`src/rtl/starship_rom_pkg.sv`:
```
// starship_rom_pkg
// Shared definitions for the boot/mask ROM sequencer and arbiter:
//   - state_t  : sequencer FSM states (IDLE, READ, CAPT, RESP)
//   - ROM_AW   : word-index width of the ROM macro
//   - ROM_DW   : data width of the ROM macro
//   - DEF_BASE / DEF_DEPTH : default byte window base and word depth
package starship_rom_pkg;

    localparam int ROM_AW = 11;
    localparam int ROM_DW = 32;

    localparam logic [31:0] DEF_BASE  = 32'h0001_0000;
    localparam int unsigned DEF_DEPTH = 2048;

    typedef enum logic [1:0] {
        ST_IDLE = 2'd0,
        ST_READ = 2'd1,
        ST_CAPT = 2'd2,
        ST_RESP = 2'd3
    } state_t;

endpackage

```
`src/rtl/starship_rom_rr_arb.sv`:
```
// starship_rom_rr_arb
// Two-way request arbiter for the ROM sequencer. Produces a one-hot (or
// zero) grant from the qualified request vector of the current cycle.
//
// Build option: STARSHIP_ROM_ARB_RR_EN
//   defined   : round-robin; a 1-bit pointer favours one port on ties and
//               moves to the other port after every grant.
//   undefined : fixed priority, port 0 wins ties, no pointer state.
//
// Ports:
//   clock      in   rising-edge clock
//   reset      in   asynchronous active-high reset (pointer -> port 0)
//   req_valid  in   [1:0] requests, already qualified by the caller
//   grant      out  [1:0] one-hot grant, combinational
module starship_rom_rr_arb (
    input  logic       clock,
    input  logic       reset,
    input  logic [1:0] req_valid,
    output logic [1:0] grant
);

`ifdef STARSHIP_ROM_ARB_RR_EN
    logic ptr_q;
    logic ptr_d;

    always_ff @(posedge clock or posedge reset) begin
        if (reset) begin
            ptr_q <= 1'b0;
        end else begin
            ptr_q <= ptr_d;
        end
    end

    always_comb begin
        grant = 2'b00;
        ptr_d = ptr_q;
        case (req_valid)
            2'b01:   grant = 2'b01;
            2'b10:   grant = 2'b10;
            2'b11:   grant = ptr_q ? 2'b10 : 2'b01;
            default: grant = 2'b00;
        endcase
        // After a grant to port p the pointer favours the other port.
        if (|grant) begin
            ptr_d = grant[0];
        end
    end
`else
    // Fixed priority has no state; clock and reset are kept on the port list
    // so the instantiation is identical in both builds.
    logic unused_clk_rst;
    assign unused_clk_rst = clock ^ reset;

    always_comb begin
        grant = 2'b00;
        case (req_valid)
            2'b01:   grant = 2'b01;
            2'b10:   grant = 2'b10;
            2'b11:   grant = 2'b01;
            default: grant = 2'b00;
        endcase
    end
`endif

endmodule

```
`src/rtl/starship_rom_arbiter.sv`:
```
// starship_rom_arbiter
// Sequencer and two-port arbiter for the 2048 x 32 synchronous boot ROM
// macro. Accepts one request at a time, drives me/oe/address to the macro,
// captures the registered macro output and returns it on a valid/ready
// response channel. Out-of-window addresses return resp_err=1, data 0,
// without touching the macro.
//
// Build option: STARSHIP_ROM_ARB_RR_EN selects round-robin tie breaking in
// starship_rom_rr_arb; otherwise port 0 has fixed priority.
//
// Ports:
//   clock, reset         clock and asynchronous active-high reset
//   req_valid/req_ready  per-port request handshake (ready is combinational)
//   req_addr0/req_addr1  byte addresses, bits [1:0] ignored
//   resp_valid/ready     response handshake; resp_id/data/err registered
//   rom_me, rom_oe       macro enable / output enable (registered)
//   rom_address          macro word index (registered, holds when idle)
//   rom_q                macro data, only meaningful while rom_oe is high
module starship_rom_arbiter
    import starship_rom_pkg::*;
#(
    parameter logic [31:0] BASE  = DEF_BASE,
    parameter int unsigned DEPTH = DEF_DEPTH,
    parameter int          AW    = 32
) (
    input  logic              clock,
    input  logic              reset,
    input  logic [1:0]        req_valid,
    output logic [1:0]        req_ready,
    input  logic [AW-1:0]     req_addr0,
    input  logic [AW-1:0]     req_addr1,
    output logic              resp_valid,
    input  logic              resp_ready,
    output logic              resp_id,
    output logic [ROM_DW-1:0] resp_data,
    output logic              resp_err,
    output logic              rom_me,
    output logic              rom_oe,
    output logic [ROM_AW-1:0] rom_address,
    input  logic [ROM_DW-1:0] rom_q
);

    localparam logic [AW-1:0] BASE_A  = AW'(BASE);
    localparam logic [AW-1:0] DEPTH_A = AW'(DEPTH);

    state_t              state_q, state_d;
    logic                id_q, id_d;
    logic                err_q, err_d;
    logic [ROM_DW-1:0]   data_q, data_d;
    logic                resp_valid_q, resp_valid_d;
    logic                rom_me_q, rom_me_d;
    logic                rom_oe_q, rom_oe_d;
    logic [ROM_AW-1:0]   rom_addr_q, rom_addr_d;

    // Arbitration only happens in IDLE; reset also forces ready low so no
    // handshake can be seen while the block is held in reset.
    logic [1:0] arb_valid;
    logic [1:0] grant;
    logic       handshake;
    logic       sel_port;

    assign arb_valid = req_valid & {2{(state_q == ST_IDLE) && !reset}};

    starship_rom_rr_arb u_arb (
        .clock     (clock),
        .reset     (reset),
        .req_valid (arb_valid),
        .grant     (grant)
    );

    assign req_ready = grant;
    assign handshake = |grant;
    assign sel_port  = grant[1];

    // Range check: subtract in AW+1 bits so the top bit is the borrow.
    logic [AW-1:0] sel_addr;
    logic [AW:0]   diff;
    logic [AW-3:0] quot;
    logic          out_of_range;
    logic          unused_low_bits;

    assign sel_addr        = sel_port ? req_addr1 : req_addr0;
    assign diff            = {1'b0, sel_addr} - {1'b0, BASE_A};
    assign quot            = diff[AW-1:2];
    assign out_of_range    = diff[AW] || ({2'b00, quot} >= DEPTH_A);
    assign unused_low_bits = &{1'b0, diff[1:0]};

    always_comb begin
        state_d    = state_q;
        id_d       = id_q;
        err_d      = err_q;
        data_d     = data_q;
        rom_addr_d = rom_addr_q;
        case (state_q)
            ST_IDLE: begin
                if (handshake) begin
                    id_d   = sel_port;
                    err_d  = out_of_range;
                    data_d = '0;
                    if (out_of_range) begin
                        state_d = ST_RESP;
                    end else begin
                        state_d    = ST_READ;
                        rom_addr_d = quot[ROM_AW-1:0];
                    end
                end
            end
            ST_READ: state_d = ST_CAPT;
            ST_CAPT: begin
                // Macro output is driven during CAPT; capture at its end.
                data_d  = rom_q;
                state_d = ST_RESP;
            end
            ST_RESP: begin
                if (resp_ready) begin
                    state_d = ST_IDLE;
                end
            end
            default: state_d = ST_IDLE;
        endcase
        // Macro controls and response valid are registered, so they are
        // decoded from the state being entered.
        rom_me_d     = (state_d == ST_READ);
        rom_oe_d     = (state_d == ST_CAPT);
        resp_valid_d = (state_d == ST_RESP);
    end

    always_ff @(posedge clock or posedge reset) begin
        if (reset) begin
            state_q      <= ST_IDLE;
            id_q         <= 1'b0;
            err_q        <= 1'b0;
            data_q       <= '0;
            resp_valid_q <= 1'b0;
            rom_me_q     <= 1'b0;
            rom_oe_q     <= 1'b0;
            rom_addr_q   <= '0;
        end else begin
            state_q      <= state_d;
            id_q         <= id_d;
            err_q        <= err_d;
            data_q       <= data_d;
            resp_valid_q <= resp_valid_d;
            rom_me_q     <= rom_me_d;
            rom_oe_q     <= rom_oe_d;
            rom_addr_q   <= rom_addr_d;
        end
    end

    assign resp_valid  = resp_valid_q;
    assign resp_id     = id_q;
    assign resp_data   = data_q;
    assign resp_err    = err_q;
    assign rom_me      = rom_me_q;
    assign rom_oe      = rom_oe_q;
    assign rom_address = rom_addr_q;

endmodule

```
`config.mk`:
```
export PLATFORM = asap7
export DESIGN_NAME = starship_rom_arbiter
export DESIGN_NICKNAME = d
export VERILOG_FILES = /design/src/rtl/starship_rom_pkg.sv /design/src/rtl/starship_rom_rr_arb.sv /design/src/rtl/starship_rom_arbiter.sv
export SDC_FILE = /design/constraint.sdc
export NUM_CORES = 1
export LEC_CHECK = 0
export BUFFER_PORTS_ARGS = -buffer_cell BUFx2_ASAP7_75t_R
export CORE_MARGIN = 1
export CORE_UTILIZATION = 49
export CORNER = WC
export DETAILED_ROUTE_END_ITERATION = 10
export GPL_ROUTABILITY_DRIVEN = 0
export PLACE_DENSITY_LB_ADDON = 0.12
export SLEW_MARGIN = 40
export SYNTH_ARGS = -nofsm -noshare
export SYNTH_HDL_FRONTEND = slang
export SYNTH_HIERARCHICAL = 1
export SYNTH_MINIMUM_KEEP_SIZE = 0
export SYNTH_SLANG_ARGS = --single-unit
```
`constraint.sdc`:
```
# times in ps, capacitances in fF
create_clock -name clock -period 1060 [get_ports clock]
set_input_delay 106 -clock clock [delete_from_list [all_inputs] [get_ports clock]]
set_output_delay 106 -clock clock [all_outputs]
set_load 10 [all_outputs]
```
==> impl_metrics.tcl, run 1 <==
set metrics [dict create \
    grt_setup_unrepaired "false" \
    synth.top_cells.by_area "DFFASRHQNx1_ASAP7_75t_R, AO32x1_ASAP7_75t_R, BUFx2_ASAP7_75t_R" \
    worstHoldPathType "input pin to register" \
    cts.clk_slew.worst_paths_ps 77 \
    die_width_um 11.4 \
    p_total_uw 224 \
    portBuffers 146 \
    outcome "finished clean" \
    global_route.usage.total 0.0881 \
    ant_nets 0 \
    reg2regPathDepth 11 \
    die_area_um2 131 \
    reg2reg_from "state_q[1]" \
    slew_headroom 0.500 \
    cts_post_setup_buffers_inserted 0 \
    postSynthCellCount 329 \
    timing.reg2reg.setup_slack_ps 293 \
    dpl.hpwl_um 776 \
    setup_violations 0 \
    hold_buffer_count_at_cts 0 \
    timing.max_cap.violations 0 \
    yosys.cell_types.count 32 \
    timing.setup.tns_ps 0 \
    overflow 0 \
    totalWireLength_um 954 \
    cts_buffers 5 \
    io-pin-count 151 \
    seq_total_area_yosys 0.434 \
    crit_path_start_kind "register" \
    final_period_utilization 0.724 \
    power.density_cell_area_nw_per_um2 4040 \
    start_util 0.506 \
    cts_root_buffer "BUFx2_ASAP7_75t_R" \
    finalNetCount 587 \
    post_synth.cell_area_avg_um2 0.133 \
    grt_pass1_wl_um 1540 \
    r2r_end "rom_address[10]" \
    synth_largest_type_area_fraction 0.434 \
    cts_tree "built" \
    final_layout_size_suffix_gt1_frac 0.433 \
    first_pass_iters 3 \
    worst-slew-pin-transition_ps 160 \
    iteration_0_drc_count_of_the_detailed_router 69 \
    via_per_inst 6.36 \
    total_clock_sinks 50 \
    ys.warnings.count 33 \
    achievable-frequency_ghz 1.30 \
    required_ps 1120 \
    worst_ir_drop_vdd_v 0.00157 \
    cts_resized 0 \
    syn_area_um2 43.7 \
    ys_seq_elements 50 \
    grt_start_max_net_pins 38 \
    placementRows 34 \
    die_h_um 11.4 \
    core_area_um2 86.3 \
    critical_path_arrival_ps 827 \
    crit_type "register to register" \
    worstPathMaxFanout 37 \
    timing.hold.worst_path_depth 2 \
    worst_setup_path_endpoint "rom_address[10]" \
    worstSetupStartpoint "state_q[1]" \
    cts_max_path_buffers 2 \
    drv_slew 0 \
    wl_per_cell_um 1.72 \
    synth.largest_area_cell "DFFASRHQNx1_ASAP7_75t_R" \
    endpoint_class_of_the_critical_path "register" \
    clk_latency_ps 88 \
    timing.final.crit_period_ps 767 \
    vias 3531 \
    cellLeakagePower_uw 0.550 \
    flow.area_growth_from_synthesis_pct 26.9 \
    worst_clock_skew_ps 12.3 \
    post-route-drc-count 0 \
    finalHoldViolations 0 \
    n_antenna_cell 0 \
    htree_levels 2 \
    first_global_vias 3396 \
]
[critical path, cell delays in order (launching register included)]
cell and delay, ps:
DFFASRHQNx1_ASAP7_75t_R 128, AND2x2_ASAP7_75t_R 58, AND3x1_ASAP7_75t_R 52, INVx2_ASAP7_75t_R 19
AND2x4_ASAP7_75t_R 68, INVx4_ASAP7_75t_R 62, OR5x1_ASAP7_75t_R 76, AO222x2_ASAP7_75t_R 66
OR2x2_ASAP7_75t_R 40, AND4x2_ASAP7_75t_R 52, NAND2x2_ASAP7_75t_R 54, OA21x2_ASAP7_75t_R 49
[power breakdown]
part | internal, uW | total, uW | switching, uW
clock network | 7.30 | 21.5 | 14.2
logic | 39.8 | 136 | 95.7
registers | 61.7 | 66.6 | 4.73
total | 109 | 224 | 115
[metrics by stage]
stage	std cells	setup WS (ps)	hold slack, ps	util	area (um2)
after floorplan	378	142	80.9	-	45.8
after CTS	553	295	35.6	0.639	55.1
after global placement	543	276	85.0	0.625	53.9
after global routing	555	264	30.2	0.642	55.4
final	555	293	37.7	0.642	55.4
after detailed placement	545	272	86.8	0.628	54.2
[flip-flops by register name (all words and copies together), names as in the netlist]
signal       count
resp_data       32
rom_address     11
state_q          2
resp_err         1
resp_id          1
resp_valid       1
rom_me           1
rom_oe           1
[synthesized netlist by cell type]
| library cell | n |
|---|---|
| BUFx2_ASAP7_75t_R | 46 |
| AND3x1_ASAP7_75t_R | 4 |
| AO32x1_ASAP7_75t_R | 35 |
| TIEHIx1_ASAP7_75t_R | 1 |
| OR4x1_ASAP7_75t_R | 3 |
| AOI21x1_ASAP7_75t_R | 8 |
| NOR2x1_ASAP7_75t_R | 9 |
| NAND2x1_ASAP7_75t_R | 8 |
| OR2x2_ASAP7_75t_R | 5 |
| INVx2_ASAP7_75t_R | 1 |
| AND4x2_ASAP7_75t_R | 2 |
| OA22x2_ASAP7_75t_R | 1 |
| INVx1_ASAP7_75t_R | 60 |
| AND5x2_ASAP7_75t_R | 1 |
| OA21x2_ASAP7_75t_R | 12 |
| OAI21x1_ASAP7_75t_R | 5 |
| NAND2x2_ASAP7_75t_R | 1 |
| INVx4_ASAP7_75t_R | 1 |
| AND5x1_ASAP7_75t_R | 1 |
| BUFx12f_ASAP7_75t_R | 4 |
| AND2x2_ASAP7_75t_R | 18 |
| AO21x1_ASAP7_75t_R | 28 |
| OR5x1_ASAP7_75t_R | 8 |
| XNOR2x2_ASAP7_75t_R | 2 |
| DFFASRHQNx1_ASAP7_75t_R | 50 |
| BUFx6f_ASAP7_75t_R | 3 |
| OR3x1_ASAP7_75t_R | 5 |
| AND2x4_ASAP7_75t_R | 2 |
| AND4x1_ASAP7_75t_R | 2 |
| AO222x2_ASAP7_75t_R | 1 |
| OA211x2_ASAP7_75t_R | 1 |
| AOI221x1_ASAP7_75t_R | 1 |
[cell type report]
class	count	area, um2
well taps	68	1.98
flip-flops and latches	50	19.0
clock buffers	6	0.539
tie cells	50	2.19
clock inverters	2	0.394
repair buffers	154	11.5
inverters	62	2.78
fillers	513	30.9
multi-input cells	163	17.0
[worst min-delay path by stage]
stage,from,end,slack (ps)
5_1_grt,rom_q[0],resp_data[0],30
4_1_cts,rom_q[5],resp_data[5],36
6_report,rom_q[5],resp_data[5],38
3_3_place_gp,resp_err,resp_err,85
2_1_floorplan,resp_err,resp_err,81
3_5_place_dp,resp_err,resp_err,87
[cell families after synthesis]
group | count (synthesis) | share of synthesized area
buffers and inverters | 115 | 0.174
AO/OA/AOI/OAI | 92 | 0.227
AND/OR/NAND/NOR | 69 | 0.156
flip-flops | 50 | 0.434
XOR/XNOR | 2 | 0.00735
other | 1 | 0.00100
[layout by cell type, fill, tap and decap left out, types with 2 or more instances in the layout]
master / count
AND2x2_ASAP7_75t_R: 18
AND2x4_ASAP7_75t_R: 2
AND3x1_ASAP7_75t_R: 4
AND4x1_ASAP7_75t_R: 2
AND4x2_ASAP7_75t_R: 2
AO21x1_ASAP7_75t_R: 28
AO32x1_ASAP7_75t_R: 35
AOI21x1_ASAP7_75t_R: 8
BUFx2_ASAP7_75t_R: 155
BUFx6f_ASAP7_75t_R: 4
DFFASRHQNx1_ASAP7_75t_R: 50
INVx1_ASAP7_75t_R: 59
INVx2_ASAP7_75t_R: 2
NAND2x1_ASAP7_75t_R: 8
NOR2x1_ASAP7_75t_R: 9
OA21x2_ASAP7_75t_R: 12
OAI21x1_ASAP7_75t_R: 5
OR2x2_ASAP7_75t_R: 5
OR3x1_ASAP7_75t_R: 5
OR4x1_ASAP7_75t_R: 3
OR5x1_ASAP7_75t_R: 8
TIEHIx1_ASAP7_75t_R: 50
XNOR2x2_ASAP7_75t_R: 2
[routing by layer]
metal,GRT usage,wire [um],vias up
M2,0.193,347,1830
M7,0,0,-
M5,0.0585,102,0
M3,0.154,414,256
M6,0,0,0
M4,0.0334,90,89
M1,-,-,1356
Note: power is estimated with default switching activity, not from simulation.
==> inputs of run 2 (changes only) <==
- CORE_UTILIZATION: 49 -> 45
- clock period: 1060 -> 665 ps (I/O delays scaled with it)
==> run 2 against run 1 <==
Effect of this change:
- power rose by 60%
- critical path depth did not move
- setup slack got worse by 280 ps
- clock skew fell by 2.7 ps
- largest cell class unchanged
==> impl_metrics.tcl, run 2 (synthesis results as in run 1) <==
set metrics [dict create \
    timing.max_cap.violations 0 \
    overflow 0 \
    first_global_vias 3583 \
    m4_wirelength_um 129 \
    setup_violations 0 \
    critical_path_arrival_ps 710 \
    grt_pass1_wl_um 1570 \
    achievable-frequency_ghz 1.54 \
    worst-slew-pin-transition_ps 188 \
    slew_headroom 0.412 \
    dpl.hpwl_um 791 \
    drv_slew 0 \
    worst_ir_drop_vdd_v 0.00309 \
    cts_root_buffer "BUFx2_ASAP7_75t_R" \
    die_area_um2 140 \
    dp.cells 555 \
    iteration_0_drc_count_of_the_detailed_router 135 \
    crit_path_start_kind "register" \
    clk_latency_ps 87 \
    worst_clock_skew_ps 9.58 \
    timing.final.crit_period_ps 648 \
    largest_reg_flops 32 \
    cts.clk_slew.worst_paths_ps 73 \
    htree_levels 2 \
    crit_type "register to register" \
    total_clock_sinks 50 \
    final_cell_mix "BUFx2_ASAP7_75t_R, INVx1_ASAP7_75t_R, DFFASRHQNx1_ASAP7_75t_R, TIEHIx1_ASAP7_75t_R, AO32x1_ASAP7_75t_R" \
    worstPathMaxFanout 22 \
    layout.cells.most_common "BUFx2_ASAP7_75t_R" \
    io-pin-count 151 \
    portBuffers 146 \
    post-route-drc-count 0 \
    totalWireLength_um 1020 \
    wl_m2_um 341 \
    cellLeakagePower_uw 0.587 \
    wl_per_cell_um 1.70 \
    n_antenna_cell 0 \
    endpoint_class_of_the_critical_path "register" \
    final_layout_size_suffix_gt1_frac 0.474 \
    die_h_um 11.8 \
    final_period_utilization 0.974 \
    cts_tree "built" \
    outcome "finished clean" \
    timing.setup.tns_ps 0 \
    route.m3.wl_um 466 \
    cts_max_path_buffers 2 \
    via_per_inst 6.21 \
    flow.area_growth_from_synthesis_pct 33.3 \
    finalHoldViolations 0 \
    placementRows 36 \
    n_fill_cell 557 \
    ant_nets 0 \
    first_pass_iters 3 \
    core_area_um2 95.0 \
    final_cells 597 \
    grt_start_max_net_pins 51 \
    start_util 0.459 \
    cts_buffers 5 \
    power.density_cell_area_nw_per_um2 6160 \
    worstHoldPathType "input pin to register" \
    die_width_um 11.8 \
    vias 3709 \
    finalNetCount 625 \
    global_route.usage.total 0.0857 \
    required_ps 727 \
    timing.hold.ws_ps 5.55 \
]
==> run 2: cell types whose count changed in the layout (fill, tap and decap cells not counted) <==
cell                 delta
AND4x2_ASAP7_75t_R      +1
BUFx6f_ASAP7_75t_R      -4
BUFx3_ASAP7_75t_R       +1
NAND2x2_ASAP7_75t_R     +1
INVx4_ASAP7_75t_R       +1
BUFx4_ASAP7_75t_R       +1
BUFx2_ASAP7_75t_R      +38
INVx2_ASAP7_75t_R       -1
==> run 2: final cells by class <==
class,count,area [um2],share of cell area
tie,50,2.19,0.0376
sequential,50,19.0,0.326
clock inverter,2,0.394,0.00677
inverter,62,2.81,0.0484
multi-input combinational,165,17.3,0.297
tap,72,2.10,0.0361
timing repair buffer,190,13.9,0.239
clock buffer,6,0.539,0.00927
==> run 2: per-layer routing <==
| metal | GRT usage | vias up | share of wire |
|---|---|---|---|
| M7 | 0 | - | 0 |
| M4 | 0.0404 | 82 | 0.13 |
| M1 | - | 1436 | - |
| M6 | 0 | 0 | 0 |
| M2 | 0.172 | 1921 | 0.34 |
| M3 | 0.172 | 270 | 0.46 |
| M5 | 0.0383 | 0 | 0.078 |
==> run 2: metrics by stage <==
step	total power, uW	instance area (um2)	worst slack, ps	util
3_5_place_dp	324	54.7	26.3	0.575
2_1_floorplan	312	45.9	2.15	-
5_1_grt	370	58.2	-0.517	0.612
4_1_cts	359	57.2	8.92	0.602
3_3_place_gp	322	54.6	27.8	0.575
6_report	359	58.2	17.3	0.612
==> run 2: final timing paths <==
kind / start / endpoint / slack [ps] / cells past startpoint
min: rom_q[17] / resp_data[17] / 6 / 2
max: state_q[1] / rom_address[1] / 17 / 11
min in group asynchronous: reset / resp_err / 41 / 3
max reg2reg: state_q[1] / rom_address[1] / 17 / 11
min reg2reg: resp_err / resp_err / 88 / 1
max in group asynchronous: reset / resp_id / 557 / 3
==> run 2: repair_timing <==
item	in CTS	in global routing
setup endpoints to repair	0	12
setup buffers	0	0
hold endpoints to repair	22	10
hold buffers	22	10
resized for setup	0	2
==> run 2: where the power goes <==
part | internal [uW] | switching (uW) | total, uW | leakage [uW]
clock network | 11.7 | 23.2 | 34.9 | 0.0110
logic | 64.0 | 154 | 218 | 0.464
registers | 98.4 | 7.18 | 106 | 0.112
total | 174 | 184 | 359 | 0.587
==> run 2: worst max-delay path, stage by stage (launching register included) <==
cell	delay, ps
DFFASRHQNx1_ASAP7_75t_R	108
AND2x2_ASAP7_75t_R	42
AND3x1_ASAP7_75t_R	32
INVx2_ASAP7_75t_R	14
AND2x4_ASAP7_75t_R	51
BUFx2_ASAP7_75t_R	57
AO32x1_ASAP7_75t_R	53
AND5x1_ASAP7_75t_R	62
AO32x1_ASAP7_75t_R	49
AND4x2_ASAP7_75t_R	81
AO21x1_ASAP7_75t_R	39
OA21x2_ASAP7_75t_R	32
